==> config.mk <==
export PLATFORM = asap7
export DESIGN_NAME = ffs_wrr_pkt_sched
export DESIGN_NICKNAME = d
export VERILOG_FILES = /design/src/rtl/ffs_wrr_pkt_sched_pkg.sv /design/src/rtl/ffs_rr_pick.sv /design/src/rtl/ffs_wrr_pkt_sched.sv
export SDC_FILE = /design/constraint.sdc
export NUM_CORES = 1
export LEC_CHECK = 0
export BUFFER_PORTS_ARGS = -buffer_cell BUFx2_ASAP7_75t_R
export CAP_MARGIN = 20
export CORE_MARGIN = 1
export CORE_UTILIZATION = 45
export CORNER = BC
export DETAILED_ROUTE_END_ITERATION = 10
export PLACE_DENSITY = 0.68
export SYNTH_ARGS = -nofsm -noshare
export SYNTH_HDL_FRONTEND = slang
export SYNTH_HIERARCHICAL = 1
export SYNTH_MINIMUM_KEEP_SIZE = 0
export SYNTH_SLANG_ARGS = --single-unit
==> constraint.sdc <==
# times in ps, capacitances in fF
create_clock -name clk -period 1236 [get_ports clk]
set_input_delay 0 -clock clk [delete_from_list [all_inputs] [get_ports clk]]
set_output_delay 0 -clock clk [all_outputs]
set_load 3 [all_outputs]
==> src/rtl/ffs_wrr_pkt_sched_pkg.sv <==
// Shared types and helpers for the packet-level weighted round-robin scheduler.
// The helpers work on full 16-client / 8-bit-weight vectors; callers zero-extend.
package ffs_sched_pkg;

   localparam int MAX_CLIENTS  = 16;
   localparam int IDX_W        = 4;
   localparam int MAX_WEIGHT_W = 8;

   typedef enum logic [0:0] {
      IDLE = 1'b0,
      HOLD = 1'b1
   } state_t;

   // Highest set bit strictly below ptr; if none (or ptr not yet valid),
   // highest set bit overall. Returns {vld, idx}.
   function automatic logic [IDX_W:0] rr_pick(input logic [MAX_CLIENTS-1:0] vector,
                                              input logic [IDX_W-1:0]       ptr,
                                              input logic                   ptr_vld);
      logic             found_v;
      logic [IDX_W-1:0] idx_v;
      found_v = 1'b0;
      idx_v   = '0;
      // Ascending scan: the last hit is the highest qualifying index.
      for (int i = 0; i < MAX_CLIENTS; i++) begin
         if (ptr_vld && (i < int'(ptr)) && vector[i]) begin
            found_v = 1'b1;
            idx_v   = IDX_W'(i);
         end else begin
            found_v = found_v;
         end
      end
      if (!found_v) begin
         for (int i = 0; i < MAX_CLIENTS; i++) begin
            if (vector[i]) begin
               found_v = 1'b1;
               idx_v   = IDX_W'(i);
            end else begin
               found_v = found_v;
            end
         end
      end else begin
         found_v = found_v;
      end
      return {found_v, idx_v};
   endfunction

   // Packets-per-turn for client idx; a programmed 0 behaves as 1.
   function automatic logic [MAX_WEIGHT_W-1:0] weight_of(input logic [MAX_CLIENTS*MAX_WEIGHT_W-1:0] cfg,
                                                        input logic [IDX_W-1:0]                    idx);
      logic [MAX_WEIGHT_W-1:0] w_v;
      w_v = cfg[int'(idx)*MAX_WEIGHT_W +: MAX_WEIGHT_W];
      if (w_v == 8'd0) begin
         w_v = 8'd1;
      end else begin
         w_v = w_v;
      end
      return w_v;
   endfunction

endpackage

==> src/rtl/ffs_rr_pick.sv <==
// Combinational rotating highest-set-bit search over the request vector.
module ffs_rr_pick
   import ffs_sched_pkg::*;
#(
   parameter int CLIENTS = 16
) (
   input  logic [CLIENTS-1:0] vector,
   input  logic [IDX_W-1:0]   ptr,
   input  logic               ptr_vld,
   output logic               pick_vld,
   output logic [IDX_W-1:0]   pick_idx
);

   logic [MAX_CLIENTS-1:0] vec_wide_s;
   logic [IDX_W:0]         res_s;

   // Widen the request vector to the helper's fixed width and search it.
   always_comb begin
      vec_wide_s                = '0;
      vec_wide_s[CLIENTS-1:0]   = vector;
      res_s                     = rr_pick(vec_wide_s, ptr, ptr_vld);
   end

   assign pick_vld = res_s[IDX_W];
   assign pick_idx = res_s[IDX_W-1:0];

endmodule

==> src/rtl/ffs_wrr_pkt_sched.sv <==
// Packet-level weighted round-robin scheduler: holds a one-hot grant for a
// whole packet and lets a client keep the channel for up to its weight of
// packets before rotating to the next requester with zero idle cycles.
module ffs_wrr_pkt_sched
   import ffs_sched_pkg::*;
#(
   parameter int CLIENTS  = 16,
   parameter int WEIGHT_W = 4,
   parameter int ID_W     = $clog2(CLIENTS)
) (
   input  logic                         clk,
   input  logic                         rst,
   input  logic [CLIENTS-1:0]           req,
   input  logic [CLIENTS-1:0]           last,
   input  logic                         ready,
   input  logic [CLIENTS*WEIGHT_W-1:0]  cfg_weight,
   output logic [CLIENTS-1:0]           gnt,
   output logic                         gnt_vld,
   output logic [ID_W-1:0]              gnt_id,
   output logic                         xfer,
   output logic                         err
);

   state_t                          state_r, state_nxt_s;
   logic [CLIENTS-1:0]              gnt_r, gnt_nxt_s;
   logic [ID_W-1:0]                 gnt_id_r, gnt_id_nxt_s;
   logic [ID_W-1:0]                 ptr_r, ptr_nxt_s;
   logic                            ptr_vld_r, ptr_vld_nxt_s;
   logic [WEIGHT_W-1:0]             credit_r, credit_nxt_s;
   logic                            err_r, err_nxt_s;

   logic [MAX_CLIENTS*MAX_WEIGHT_W-1:0] cfg_wide_s;
   logic [IDX_W-1:0]                ptr_ext_s;
   logic [CLIENTS-1:0]              req_masked_s;
   logic                            pick_vld_s, mpick_vld_s;
   logic [IDX_W-1:0]                pick_idx_s, mpick_idx_s;
   logic [WEIGHT_W-1:0]             w_pick_s, w_mpick_s, w_hold_s;
   logic [WEIGHT_W-1:0]             credit_dec_s;
   logic                            holder_req_s, last_xfer_s, keep_s;

   // Clip a widened weight into the credit counter range.
   function automatic logic [WEIGHT_W-1:0] clip_w(input logic [MAX_WEIGHT_W-1:0] w);
      logic [WEIGHT_W-1:0] c_v;
      if ((w >> WEIGHT_W) != '0) begin
         c_v = '1;
      end else begin
         c_v = w[WEIGHT_W-1:0];
      end
      return c_v;
   endfunction

   // Repack per-client weights into the helper's fixed field layout.
   always_comb begin
      cfg_wide_s = '0;
      for (int i = 0; i < CLIENTS; i++) begin
         cfg_wide_s[i*MAX_WEIGHT_W +: WEIGHT_W] = cfg_weight[i*WEIGHT_W +: WEIGHT_W];
      end
   end

   assign ptr_ext_s    = IDX_W'(ptr_r);
   assign req_masked_s = req & ~gnt_r;

   ffs_rr_pick #(.CLIENTS(CLIENTS)) u_pick (
      .vector   (req),
      .ptr      (ptr_ext_s),
      .ptr_vld  (ptr_vld_r),
      .pick_vld (pick_vld_s),
      .pick_idx (pick_idx_s)
   );

   // Holder-masked pick used at packet boundaries; ptr always equals the holder here.
   ffs_rr_pick #(.CLIENTS(CLIENTS)) u_mpick (
      .vector   (req_masked_s),
      .ptr      (ptr_ext_s),
      .ptr_vld  (1'b1),
      .pick_vld (mpick_vld_s),
      .pick_idx (mpick_idx_s)
   );

   assign w_pick_s     = clip_w(weight_of(cfg_wide_s, pick_idx_s));
   assign w_mpick_s    = clip_w(weight_of(cfg_wide_s, mpick_idx_s));
   assign w_hold_s     = clip_w(weight_of(cfg_wide_s, IDX_W'(gnt_id_r)));

   assign holder_req_s = req[gnt_id_r];
   assign last_xfer_s  = xfer & last[gnt_id_r];
   assign credit_dec_s = (credit_r != '0) ? (credit_r - WEIGHT_W'(1'b1)) : '0;
   assign keep_s       = (credit_dec_s != '0) & holder_req_s;

   // State register.
   always_ff @(posedge clk or posedge rst) begin
      if (rst) begin
         state_r <= IDLE;
      end else begin
         state_r <= state_nxt_s;
      end
   end

   // Next-state decision: leave HOLD only when a packet ends and nobody requests.
   always_comb begin
      state_nxt_s = state_r;
      case (state_r)
         IDLE: begin
            if (pick_vld_s) state_nxt_s = HOLD;
            else            state_nxt_s = IDLE;
         end
         HOLD: begin
            if (last_xfer_s && !keep_s && !mpick_vld_s && !holder_req_s) state_nxt_s = IDLE;
            else                                                         state_nxt_s = HOLD;
         end
         default: state_nxt_s = IDLE;
      endcase
   end

   // Next values of grant, credit, rotation pointer and error flag.
   always_comb begin
      gnt_nxt_s     = gnt_r;
      gnt_id_nxt_s  = gnt_id_r;
      credit_nxt_s  = credit_r;
      ptr_nxt_s     = ptr_r;
      ptr_vld_nxt_s = ptr_vld_r;
      err_nxt_s     = err_r;
      case (state_r)
         IDLE: begin
            if (pick_vld_s) begin
               gnt_nxt_s     = {{(CLIENTS-1){1'b0}}, 1'b1} << pick_idx_s;
               gnt_id_nxt_s  = pick_idx_s[ID_W-1:0];
               credit_nxt_s  = w_pick_s;
               ptr_nxt_s     = pick_idx_s[ID_W-1:0];
               ptr_vld_nxt_s = 1'b1;
            end else begin
               gnt_nxt_s     = '0;
               gnt_id_nxt_s  = '0;
            end
         end
         HOLD: begin
            if (!holder_req_s) err_nxt_s = 1'b1;
            else               err_nxt_s = err_r;
            if (last_xfer_s) begin
               if (keep_s) begin
                  credit_nxt_s = credit_dec_s;
               end else if (mpick_vld_s) begin
                  gnt_nxt_s    = {{(CLIENTS-1){1'b0}}, 1'b1} << mpick_idx_s;
                  gnt_id_nxt_s = mpick_idx_s[ID_W-1:0];
                  credit_nxt_s = w_mpick_s;
                  ptr_nxt_s    = mpick_idx_s[ID_W-1:0];
               end else if (holder_req_s) begin
                  credit_nxt_s = w_hold_s;
               end else begin
                  gnt_nxt_s    = '0;
                  gnt_id_nxt_s = '0;
                  credit_nxt_s = credit_dec_s;
               end
            end else begin
               credit_nxt_s = credit_r;
            end
         end
         default: begin
            gnt_nxt_s    = '0;
            gnt_id_nxt_s = '0;
         end
      endcase
   end

   // Grant, credit, pointer and sticky error registers.
   always_ff @(posedge clk or posedge rst) begin
      if (rst) begin
         gnt_r     <= '0;
         gnt_id_r  <= '0;
         credit_r  <= '0;
         ptr_r     <= '0;
         ptr_vld_r <= 1'b0;
         err_r     <= 1'b0;
      end else begin
         gnt_r     <= gnt_nxt_s;
         gnt_id_r  <= gnt_id_nxt_s;
         credit_r  <= credit_nxt_s;
         ptr_r     <= ptr_nxt_s;
         ptr_vld_r <= ptr_vld_nxt_s;
         err_r     <= err_nxt_s;
      end
   end

   assign gnt     = gnt_r;
   assign gnt_vld = |gnt_r;
   assign gnt_id  = gnt_id_r;
   assign xfer    = gnt_vld & holder_req_s & ready;
   assign err     = err_r;

endmodule

# Word-level counts from Yosys, hierarchy flattened
# Index checks and enable logic that the tools add are counted.
# classes
n_addsub	1
order_cmp	16
eq_ne	5
n_shift	5
n_mux	163
bitwise	8
n_reduce_logical	65
# ops
op	count
$shiftx A128 B8 Y8	3
$mux W4	66
$mux W16	5
$mux W1	70
$logic_and A1 B1 Y1	48
$pmux W16 S2	1
$shl A1 B4 Y16 const A	2
$lt A4 B4 Y1 const A	7
$logic_not A8 Y1	3
$mux W3	8
$mux W8	3
$pmux W4 S2	3
$reduce_bool A8 Y1	3
$and A16 B16 Y16	1
$lt A3 B4 Y1 const A	4
$not A16 Y16	1
$reduce_or A16 Y1	1
$bmux W1 S4	2
$lt A1 B4 Y1 const A	2
$lt A2 B4 Y1 const A	2
$mux W2	4
$reduce_bool A4 Y1	2
$reduce_and A2 Y1	3
$lt A4 B5 Y1 const B	1
10 further kinds	18
# word_totals
ff_bits	31
in_bits	99
output_inout_bits	23
word_cells	270

# Longest topological paths before layout
# Gate-level depths: netlist of the first run.
# depth
word_depth	43
depth_mapped	20
mapped_depth_nobuf	16

# Modules after synthesis
# Netlist of the first run, hierarchy kept.
# by_module_without_submodules
module	instances	cells_per_inst	area_per_inst_um2	seq_area_each_um2
ffs_wrr_pkt_sched	1	630	67.010	11.751
ffs_rr_pick	2	103	10.119	0.000

# Worst setup path before layout of the first run
# Ideal clock, no wire load.
# synth_timing
path_type	register to register
startpoint	register ptr_r[1], in the netlist ptr_ext_s[1]
endpoint	register credit_r[0]
setup_time_ps	15.3
arrival_time_ps	415.9
t_required_ps	1220.7
slack_ps	804.8
path_stages_with_launch	20
synth_period_minus_slack_ps	431.2
cell_sequence	DFFASRHQNx1 > INVx1 > BUFx6f > OA21x2 > OA211x2 > OR4x2 > OR3x1 > OR3x1 > OA21x2 > OA31x2 > BUFx2 > BUFx2 > AND2x2 > AO21x1 > AO21x1 > OA211x2 > AO21x1 > OR3x1 > AO221x1 > AOI22x1
# synth_via
elab_chain_len	42
elab_cells_between_ends	171
classes_between	order compare (15); eq/ne (1); shift (2); mux (103); reduce/logical (50)
# synth_rtl
item	line_no	source
start: declaration	ffs_wrr_pkt_sched.sv:27	logic [ID_W-1:0] ptr_r, ptr_nxt_s;
start signal: assignment	ffs_wrr_pkt_sched.sv:177	ptr_r <= ptr_nxt_s;
$lt A1 B4 Y1	ffs_wrr_pkt_sched_pkg.sv:25	if (ptr_vld && (i < int'(ptr)) && vector[i]) begin
$logic_and A1 B1 Y1	ffs_wrr_pkt_sched_pkg.sv:25	
$mux W1	ffs_wrr_pkt_sched_pkg.sv:25	
$mux W2 (2 in series)	ffs_wrr_pkt_sched_pkg.sv:25	
$mux W3 (4 in series)	ffs_wrr_pkt_sched_pkg.sv:25	
$mux W4 (7 in series)	ffs_wrr_pkt_sched_pkg.sv:25	
$mux W4 (16 in series)	ffs_wrr_pkt_sched_pkg.sv:34	if (vector[i]) begin
$mux W4 (*)	ffs_wrr_pkt_sched_pkg.sv:32	if (!found_v) begin
net mpick_idx_s[0]	ffs_wrr_pkt_sched.sv:36	logic [IDX_W-1:0] pick_idx_s, mpick_idx_s;
[1 not listed]	--	
$logic_not A8 Y1	ffs_wrr_pkt_sched_pkg.sv:52	if (w_v == 8'd0) begin
$mux W8 (*)	ffs_wrr_pkt_sched_pkg.sv:52	
$reduce_bool A8 Y1	ffs_wrr_pkt_sched.sv:44	if ((w >> WEIGHT_W) != '0) begin
$mux W4 (*)	ffs_wrr_pkt_sched.sv:44	
$mux W4 (*)	ffs_wrr_pkt_sched.sv:141	end else if (mpick_vld_s) begin
$mux W4 (*)	ffs_wrr_pkt_sched.sv:139	if (keep_s) begin
$mux W4 (*)	ffs_wrr_pkt_sched.sv:138	if (last_xfer_s) begin
$pmux W4 S2 (*)	ffs_wrr_pkt_sched.sv:122	case (state_r)
end signal: assignment	ffs_wrr_pkt_sched.sv:176	credit_r <= credit_nxt_s;
end: declaration	ffs_wrr_pkt_sched.sv:29	logic [WEIGHT_W-1:0] credit_r, credit_nxt_s;
# The timed path passes the listed nets; every way through them passes the cells marked *. The select of a mux whose other input is x is not followed.
# A chain may end at the register's enable or synchronous reset.

# Worst setup path in the final report of the first run
# layout_timing
startpoint	register ptr_r[3], in the netlist ptr_ext_s[3]
endpoint	register credit_r[0]
# layout_via
elab_cells_between_ends	171
classes_between	order compare (15); eq/ne (1); shift (2); mux (103); reduce/logical (50)
# layout_rtl
item	line_no	source
$lt A1 B4 Y1	ffs_wrr_pkt_sched_pkg.sv:25	
$logic_and A1 B1 Y1 (2 in series)	ffs_wrr_pkt_sched_pkg.sv:25	
$mux W1	ffs_wrr_pkt_sched_pkg.sv:25	
$mux W2 (2 in series)	ffs_wrr_pkt_sched_pkg.sv:25	
$mux W3 (4 in series)	ffs_wrr_pkt_sched_pkg.sv:25	
$mux W4 (7 in series)	ffs_wrr_pkt_sched_pkg.sv:25	
$mux W4 (16 in series)	ffs_wrr_pkt_sched_pkg.sv:34	
$mux W4 (*)	ffs_wrr_pkt_sched_pkg.sv:32	
net pick_idx_s[0]	ffs_wrr_pkt_sched.sv:36	
$shiftx A128 B8 Y8 (*)	ffs_wrr_pkt_sched_pkg.sv:51	w_v = cfg[int'(idx)*MAX_WEIGHT_W +: MAX_WEIGHT_W];
$logic_not A8 Y1	ffs_wrr_pkt_sched_pkg.sv:52	
$mux W8 (*)	ffs_wrr_pkt_sched_pkg.sv:52	
$reduce_bool A8 Y1	ffs_wrr_pkt_sched.sv:44	
$mux W4 (*)	ffs_wrr_pkt_sched.sv:44	
$mux W4 (*)	ffs_wrr_pkt_sched.sv:124	if (pick_vld_s) begin
$pmux W4 S2 (*)	ffs_wrr_pkt_sched.sv:122	
# Marked as above.

==> flow_summary.toml, run 1 <==
[status]
status = "complete, no violations"

[clock_tree]
cts_made_buffers = 5
htreeDepth = 2
clk_path_buf_depth = 2
tritoncts = "built"
postCtsResizedCells = 0
cts.sinks = 31
cts_hold_buf = 0
postCtsSetupBuffers = 0
path_clk_slew_ps = 17
cts-root-buf = "BUFx4"
clkLatencyLatePin_ps = 42

[drt]
num_vias = 8393
via_per_inst = 8.11
drtIter0Drc = 258
drt-m2-wl_um = 870
wl_mm = 2.46
wl_per_cell_um = 2.37
drc = 0
drtAntennaViolNets = 0
route.m4.wl_um = 309
dr_wl_m3_mm = 1.19
firstDrtPassIters = 4

[run]
drv_cap = 0

[timing]
final-max-slew-violation-count = 0
rsz0062_at_grt = "false"
finalCriticalPeriod_ps = 558
max_clock_freq_mhz = 1790
max_slew_margin_pct = 38.2
finalSetupViolCount = 0
setup_tns_ps = 0
tightestPinTransition_ps = 198
fin_skew_ps = 3.13
final-hold-violation-count = 0
finalCritPeriodShare_pct = 45.2

[final_layout]
stdcell_area_um2 = 95.3
final_util_pct = 49.9
antenna_cells = 0
nets = 1031
fill_cells = 1116
layout-drive-gt1-share_pct = 39.0
area_growth_pct = 9.24

[floorplan]
num_io_pins = 122
core_area_um2 = 191
die_x_um = 15.9
fp.dieH_um = 15.9
design.die.area_um2 = 254
rows = 51
initial_core_util_pct = 45.7

[critical_path]
cp-end-kind = "flip-flop"
start_kind = "flip-flop"
critPathKind = "flip-flop to flip-flop"
crit_fanout = 37
cp.required_ps = 1262
worstPathArrival_ps = 585

[place]
finalWeightedCongestion = 0.643
dp.final_hpwl_mm = 1.87
numPortBuffers = 121
place_area_um2 = 94.4

[yosys]
synth_area_um2 = 87.2
synth_seq_cells = 31
yosysWarnings = 34
netlist_instances = 836
postSynth.asyncResetShare_pct = 100
ys_seq_area_share_pct = 13.5
synthFlopType = "DFFASRHQNx1"
ys_types = 45
ys_top_cells_by_count = "103 x INVx1, 101 x AO21x1, 76 x AND2x2"
synth.area.top_cells = "DFFASRHQNx1 13%, AO21x1 10%, OA211x2 7.8%, AND2x2 7.6%, NAND2x1 6.8%"
avgSynthCellArea_um2 = 0.104
synth.most_common_cell = "INVx1"
synth.top_cell.area_share_pct = 13.5
synth_top_area_cell = "DFFASRHQNx1"

[power_and_ir_drop]
ir_worst_vdd_mv = 2.14
p_leak_nw = 56.5
power_density_nw_per_um2 = 7390
power.total_w = 0.000704

[hold_path]
hold_class = "primary input to asynchronous set/reset pin"

[global_routing]
grt_overflow = 0
track_usage_pct = 11.5
grt_pass1_vias = 7382
grt_pass1_wl_mm = 3.78
grt_max_degree = 56
kinds of logic after synthesis:
family | after synthesis | share of synthesized area, %
other | 1 | 0.0501
and+or+nand+nor | 303 | 31.2
buffers and inverters | 174 | 12.7
AOI/OAI and AO/OA | 327 | 42.6
DFF | 31 | 13.5
cell type report:
cell class / count / area [um^2] / share of cell area [%]
Multi-Input combinational cell: 630 / 64.4 / 67.6
Sequential cell: 31 / 11.8 / 12.3
Timing Repair Buffer: 123 / 9.00 / 9.44
Inverter: 107 / 4.78 / 5.02
Tap cell: 102 / 2.97 / 3.12
Tie cell: 34 / 1.49 / 1.56
Clock buffer: 6 / 0.744 / 0.780
Clock inverter: 2 / 0.175 / 0.184
path summary, 6_finish.rpt:
check                      cells past startpoint                 endpoint  slack [ps]                startpoint
min in group clk                               6  credit_r[3]$_DFFE_PP0P_          13            cfg_weight[63]
max in group asynchronous                      2  credit_r[2]$_DFFE_PP0P_        1198                       rst
min reg2reg                                    1  credit_r[3]$_DFFE_PP0P_          47   credit_r[3]$_DFFE_PP0P_
min                                            2       gnt[7]$_DFFE_PP0P_           4                       rst
max reg2reg                                   16  credit_r[0]$_DFFE_PP0P_         678  ptr_ext_s[3]$_DFFE_PP0P_
max                                           16  credit_r[0]$_DFFE_PP0P_         678  ptr_ext_s[3]$_DFFE_PP0P_
state kept, by name (all words and copies together), names as in the netlist:
signal     flops
gnt           16
credit_r       4
gnt_id         4
ptr_ext_s      4
err            1
ptr_vld_r      1
state_r        1
power by group:
part	internal (W)	switching [W]
clock network	0.0000161	0.0000148
logic	0.000289	0.000302
registers	0.0000565	0.0000254
worst max-delay path, cell delays in order, from the launching register on:
cell and delay [ps]:
DFFASRHQNx1 40, INVx1 46, OA211x2 54, AO32x1 29, OR3x1 27, INVx1 10
AND2x2 17, OA21x2 16, OA31x2 45, INVx1 70, AND2x2 45, AO221x1 26
OA211x2 26, AO21x1 19, OR3x1 21, AND3x1 14, AOI22x1 10
layout by cell type (no fill, tap or decap), types with 3 or more instances in the layout:
cell type / synthesis / layout
OR2x2: 16 / 16
AND3x1: 30 / 30
DFFASRHQNx1: 31 / 31
OAI21x1: 7 / 7
OR3x1: 33 / 33
BUFx4: 0 / 5
AOI211x1: 5 / 5
OA22x2: 3 / 3
AND2x2: 76 / 76
BUFx2: 44 / 121
AO222x2: 7 / 7
AND4x1: 10 / 10
INVx1: 103 / 103
AO21x1: 101 / 101
NAND2x1: 68 / 68
OA211x2: 58 / 58
AO22x2: 3 / 3
NOR2x1: 47 / 47
AO22x1: 3 / 3
TIEHIx1: 1 / 34
OA21x2: 28 / 28
AOI21x1: 13 / 13
AO221x1: 22 / 22
AOI22x1: 5 / 5
INVx4: 1 / 3
OAI22x1: 3 / 3
AO21x2: 20 / 20
OA33x2: 4 / 4
AO32x1: 37 / 37
OR5x1: 6 / 6
OR4x1: 9 / 9
through the flow:
| stage | hold slack (ps) | cells | worst slack, ps |
|---|---|---|---|
| final | 4.42 | 1035 | 678 |
| after global routing | 9.85 | 1035 | 665 |
| after CTS | 7.23 | 1035 | 692 |
| after detailed placement | 45.6 | 1027 | 696 |
| after global placement | 45.5 | 1027 | 700 |
| after floorplan | 22.7 | 869 | 805 |
metal layers:
layer  track usage (%)  vias to the layer above  share of wire [%]
M7                   0                        -                  0
M6                   0                        0                  0
M5                2.69                        0                3.4
M4                2.34                       85                 13
M3                23.3                      688                 49
M2                27.5                     4428                 35
M1                   -                     3192                  -
No activity file was read; power rests on OpenSTA's default activity.
==> run 2, diff against run 1 <==
--- a/config.mk
+++ b/config.mk
@@ -11,7 +11,7 @@
 export CORE_UTILIZATION = 45
 export CORNER = BC
 export DETAILED_ROUTE_END_ITERATION = 10
-export PLACE_DENSITY = 0.68
+export PLACE_DENSITY = 0.7
 export SYNTH_ARGS = -nofsm -noshare
 export SYNTH_HDL_FRONTEND = slang
 export SYNTH_HIERARCHICAL = 1
==> constraint.sdc (replaced) <==
# times in ps, capacitances in fF
create_clock -name clk -period 480 [get_ports clk]
set_input_delay 0 -clock clk [delete_from_list [all_inputs] [get_ports clk]]
set_output_delay 0 -clock clk [all_outputs]
set_load 3 [all_outputs]
==> run 2 against run 1 <==
Compared with the run above:
- global-route usage rose by 0.33 points
- combinational power increased to 2.6 times the previous value
- setup slack lost 660 ps
- clock power rose to 2.6 times the previous value
- clock skew decreased by 0.63 ps
- hold slack better by 0.52 ps
- total power grew to 2.6 times the previous value
- fmax grew 20%
- routed wire length is 3.5% higher
- first-iteration DRC count up 65%
==> flow_summary.toml, run 2 (same netlist as run 1, synthesis figures left out) <==
[status]
status = "complete, no violations"

[critical_path]
start_kind = "flip-flop"
cpMostUsedCell = "AO32x1"
worstPathArrival_ps = 493
cp.buffers_inverters = 3
path_depth = 18
critPathKind = "flip-flop to flip-flop"
slowest_stage = "DFFASRHQNx1"
critPathMaxStageDelay_ps = 39
crit_family = "compound AO/OA/AOI/OAI gates"
cp.required_ps = 507
cp-end-kind = "flip-flop"
crit_path_cell_trace = "INVx1 -> BUFx3 -> AND4x1 -> AOI22x1 -> AO32x1 -> AO32x1 -> AO222x2 -> OA21x2 -> OA31x2 -> BUFx3 -> AND2x2 -> AO21x1 -> AO32x1 -> AO21x1 -> AO32x1 -> OR3x1 -> AO221x1 -> AOI22x1"
crit_fanout = 17
r2r_cells = 18

[global_routing]
grt_pass1_wl_mm = 3.87
grt_pass1_vias = 7596
grt_max_degree = 42
grt_overflow = 0
track_usage_pct = 11.9

[drt]
route.m4.wl_um = 383
drc = 0
wl_per_cell_um = 2.42
dr_wl_m3_mm = 1.24
drt-m2-wl_um = 827
num_vias = 8610
wl_mm = 2.54
drtIter0Drc = 426
drtAntennaViolNets = 0
via_per_inst = 8.21
firstDrtPassIters = 4

[floorplan]
die_x_um = 15.9
initial_core_util_pct = 45.7
num_io_pins = 122
design.die.area_um2 = 254
rows = 51
core_area_um2 = 191
fp.dieH_um = 15.9

[timing]
tightestPinTransition_ps = 198
finalCritPeriodShare_pct = 97.1
max_clock_freq_mhz = 2150
final-hold-violation-count = 0
whs_ps = 4.94
finalCriticalPeriod_ps = 466
fin_skew_ps = 2.50
max_slew_margin_pct = 38.2
finalSetupViolCount = 0
setup_tns_ps = 0
final-max-slew-violation-count = 0
rsz0062_at_grt = "false"

[hold_path]
hold_class = "primary input to asynchronous set/reset pin"

[final_layout]
multiInputGateArea_um2 = 64.4
area_growth_pct = 10.8
mostFrequentLayoutCells = "122 x BUFx2, 103 x INVx1, 101 x AO21x1"
antenna_cells = 0
seq_area_um2 = 11.8
largest_reg_flops = 16
final_util_pct = 50.6
layout-drive-gt1-share_pct = 39.9
nets = 1045
fill_cells = 1127
layout_commonest_cell = "BUFx2"

[place]
dp.final_hpwl_mm = 1.92
numPortBuffers = 121
finalWeightedCongestion = 0.647

[power_and_ir_drop]
p_leak_nw = 57.7
ir_worst_vdd_mv = 5.67
power_density_nw_per_um2 = 19100

[clock_tree]
cts-root-buf = "BUFx4"
clkLatencyLatePin_ps = 40
cts_hold_buf = 0
htreeDepth = 2
postCtsResizedCells = 0
cts.sinks = 31
tritoncts = "built"
clk_path_buf_depth = 2
path_clk_slew_ps = 15
cts_made_buffers = 5
postCtsSetupBuffers = 0

[run]
drv_cap = 0
run 2: per-layer routing:
metal,GRT usage [%],share of wire [%]
M2,27.9,33
M3,24.4,49
M4,2.29,15
M5,2.80,3.6
M6,0,0
M7,0,0
run 2: report_power, final:
part	internal, W	total (W)	switching [W]
clock	0.0000461	0.0000794	0.0000333
sequential	0.000146	0.000213	0.0000669
combinational	0.000759	0.00155	0.000793
total	0.000950	0.00184	0.000893
run 2: final cells by class:
cell class | instances | share of cell area (%)
multi-input combinational | 630 | 66.6
tie | 34 | 1.54
tap | 102 | 3.08
timing repair buffer | 137 | 10.7
clock buffer | 8 | 0.965
inverter | 107 | 4.95
sequential | 31 | 12.2
run 2: final timing paths:
kind	to	slack, ps	start
worst max-delay path	credit_r[0]$_DFFE_PP0P_	14	ptr_ext_s[3]$_DFFE_PP0P_
worst min register to register	credit_r[3]$_DFFE_PP0P_	49	credit_r[3]$_DFFE_PP0P_
min in group clk	credit_r[3]$_DFFE_PP0P_	15	cfg_weight[63]
max in group asynchronous	ptr_ext_s[0]$_DFFE_PP0P_	440	rst
worst min-delay path	gnt[6]$_DFFE_PP0P_	5	rst
worst max register to register	credit_r[0]$_DFFE_PP0P_	14	ptr_ext_s[3]$_DFFE_PP0P_
run 2: per-stage QoR:
stage | instances | setup slack, ps | cell area [um^2] | power (W)
after global routing | 1049 | 1.16 | 96.7 | 0.00190
after global placement | 1041 | 30.0 | 95.7 | 0.00174
final | 1049 | 14.1 | 96.7 | 0.00184
after detailed placement | 1041 | 25.1 | 95.7 | 0.00175
after floorplan | 869 | 48.8 | 88.7 | 0.00162
after CTS | 1049 | 21.9 | 96.7 | 0.00183
==> run 3, diff against run 2 <==
--- a/config.mk
+++ b/config.mk
@@ -8,10 +8,10 @@
 export BUFFER_PORTS_ARGS = -buffer_cell BUFx2_ASAP7_75t_R
 export CAP_MARGIN = 20
 export CORE_MARGIN = 1
-export CORE_UTILIZATION = 45
+export CORE_UTILIZATION = 53
 export CORNER = BC
 export DETAILED_ROUTE_END_ITERATION = 10
-export PLACE_DENSITY = 0.7
+export PLACE_DENSITY = 0.8
 export SYNTH_ARGS = -nofsm -noshare
 export SYNTH_HDL_FRONTEND = slang
 export SYNTH_HIERARCHICAL = 1
==> run 3 against run 2 <==
Compared with the run above:
- non-clock buffer count is 2 higher
- via count is 1.3% higher
- sequential share of layout area hardly changed
- clock power is 3.1% lower
- register-to-register slack better by 7 ps
- total power is 0.12% lower
- die area is 13% lower
- first-iteration DRC count is 19% lower
- critical path depth stayed put
- core utilization is 8.9 points higher
- sequential cell count stayed put
- fmax is 1.5% higher
- highest routed layer is now M6
==> flow_summary.toml, run 3 (same netlist as run 1, synthesis figures left out) <==
[clock_tree]
cts_hold_buf = 0
tritoncts = "built"
clkLatencyLatePin_ps = 40
htreeDepth = 2
clk_path_buf_depth = 2
cts.sinks = 31
postCtsSetupBuffers = 0
postCtsResizedCells = 0
cts_made_buffers = 5
path_clk_slew_ps = 15
cts-root-buf = "BUFx4"

[critical_path]
crit_path_cell_trace = "INVx1 -> BUFx3 -> AND2x2 -> AO32x1 -> OR3x1 -> OR3x1 -> OR3x1 -> OA21x2 -> OA31x2 -> BUFx6f -> AND2x2 -> AO21x1 -> AO221x1 -> AO21x1 -> AO32x1 -> OR3x1 -> AO221x1 -> AOI22x1"
crit_family = "compound AO/OA/AOI/OAI gates"
start_kind = "flip-flop"
cpMostUsedCell = "OR3x1"
critPathMaxStageDelay_ps = 40
cp.buffers_inverters = 3
r2r-start = "ptr_ext_s[3]$_DFFE_PP0P_"
slowest_stage = "DFFASRHQNx1"
cp.required_ps = 506
critPathKind = "flip-flop to flip-flop"
startpoint = "ptr_ext_s[3]$_DFFE_PP0P_"
rrSetupSlack_ps = 21
crit_fanout = 27
worstPathArrival_ps = 485
cp-end-kind = "flip-flop"
r2r_end = "credit_r[0]$_DFFE_PP0P_"
r2r_cells = 18

[timing]
finalCriticalPeriod_ps = 459
finalCritPeriodShare_pct = 95.6
fin_skew_ps = 2.21
rsz0062_at_grt = "false"
finalSetupViolCount = 0
setup_tns_ps = 0
max_clock_freq_mhz = 2180
final-max-slew-violation-count = 0
max_slew_margin_pct = 37.6
final-hold-violation-count = 0
tightestPinTransition_ps = 200

[power_and_ir_drop]
power_density_nw_per_um2 = 19100
ir_worst_vdd_mv = 5.69
p_leak_nw = 57.9

[hold_path]
hold_class = "primary input to asynchronous set/reset pin"

[floorplan]
num_io_pins = 122
initial_core_util_pct = 53.7
core_area_um2 = 162
fp.dieH_um = 14.8
die_x_um = 14.8
design.die.area_um2 = 220
rows = 47

[final_layout]
layout-drive-gt1-share_pct = 40.0
mostFrequentLayoutCells = "123 x BUFx2, 103 x INVx1, 101 x AO21x1"
nets = 1047
layout_commonest_cell = "BUFx2"
largest_reg_flops = 16
stdcell_area_um2 = 96.6
fill_cells = 965
fin_cells = 1043
antenna_cells = 0
area_growth_pct = 10.7

[place]
dp.final_hpwl_mm = 1.88
finalWeightedCongestion = 0.645
numPortBuffers = 121
place_area_um2 = 95.7
dp.cells = 1035

[run]
drv_cap = 0

[global_routing]
track_usage_pct = 13.0
grt_pass1_vias = 7688
grt_max_degree = 43
grt_pass1_wl_mm = 3.81
grt_overflow = 0

[drt]
via_per_inst = 8.36
num_vias = 8722
drtIter0Drc = 343
wl_mm = 2.47
drc = 0
drtAntennaViolNets = 0
firstDrtPassIters = 4
wl_per_cell_um = 2.36

[status]
status = "complete, no violations"
run 3: changes by cell type in the layout (fill, tap and decap cells not counted):
cell | before | now
BUFx6f | 2 | 3
BUFx3 | 14 | 15
BUFx12 | 0 | 1
BUFx2 | 122 | 123
BUFx8 | 2 | 0
run 3: area by class of cell:
type | instances | area, um^2 | share of cell area, %
flip-flops and latches | 31 | 11.8 | 12.2
clock buffers | 8 | 0.889 | 0.920
tie cells | 34 | 1.49 | 1.54
repair buffers | 139 | 10.6 | 10.9
multi-input cells | 630 | 64.4 | 66.7
inverters | 107 | 4.78 | 4.95
well taps | 94 | 2.74 | 2.84
run 3: worst max path at each step:
stage / end / slack, ps / cells after the start
finish: credit_r[0]$_DFFE_PP0P_ / 21 / 18
global route: credit_r[0]$_DFFE_PP0P_ / 9 / 18
CTS: credit_r[0]$_DFFE_PP0P_ / 30 / 17
detailed placement: credit_r[0]$_DFFE_PP0P_ / 33 / 17
global placement: credit_r[0]$_DFFE_PP0P_ / 37 / 17
floorplan: credit_r[0]$_DFFE_PP0P_ / 49 / 19
run 3: per-layer routing:
layer	vias to the layer above	global-route usage, %	routed length [um]
M2	4509	29.7	774
M5	2	2.97	90
M1	3224	-	-
M4	119	3.35	395
M6	0	0	1
M7	-	0	0
M3	868	26.8	1200
run 3: power breakdown:
group,switching [W],internal [W]
logic,0.000788,0.000764
registers,0.0000667,0.000146
clock network,0.0000328,0.0000441
total,0.000888,0.000954
run 3: stage by stage:
stage,util [%],worst slack (ps),total power [W],hold WS (ps)
4_1_cts,59.5,29.9,0.00182,7.36
6_report,59.5,21.0,0.00184,4.94
2_1_floorplan,-,48.8,0.00162,22.7
5_1_grt,59.5,9.06,0.00190,7.63
3_3_place_gp,58.9,37.3,0.00174,45.3
3_5_place_dp,58.9,33.3,0.00174,45.7
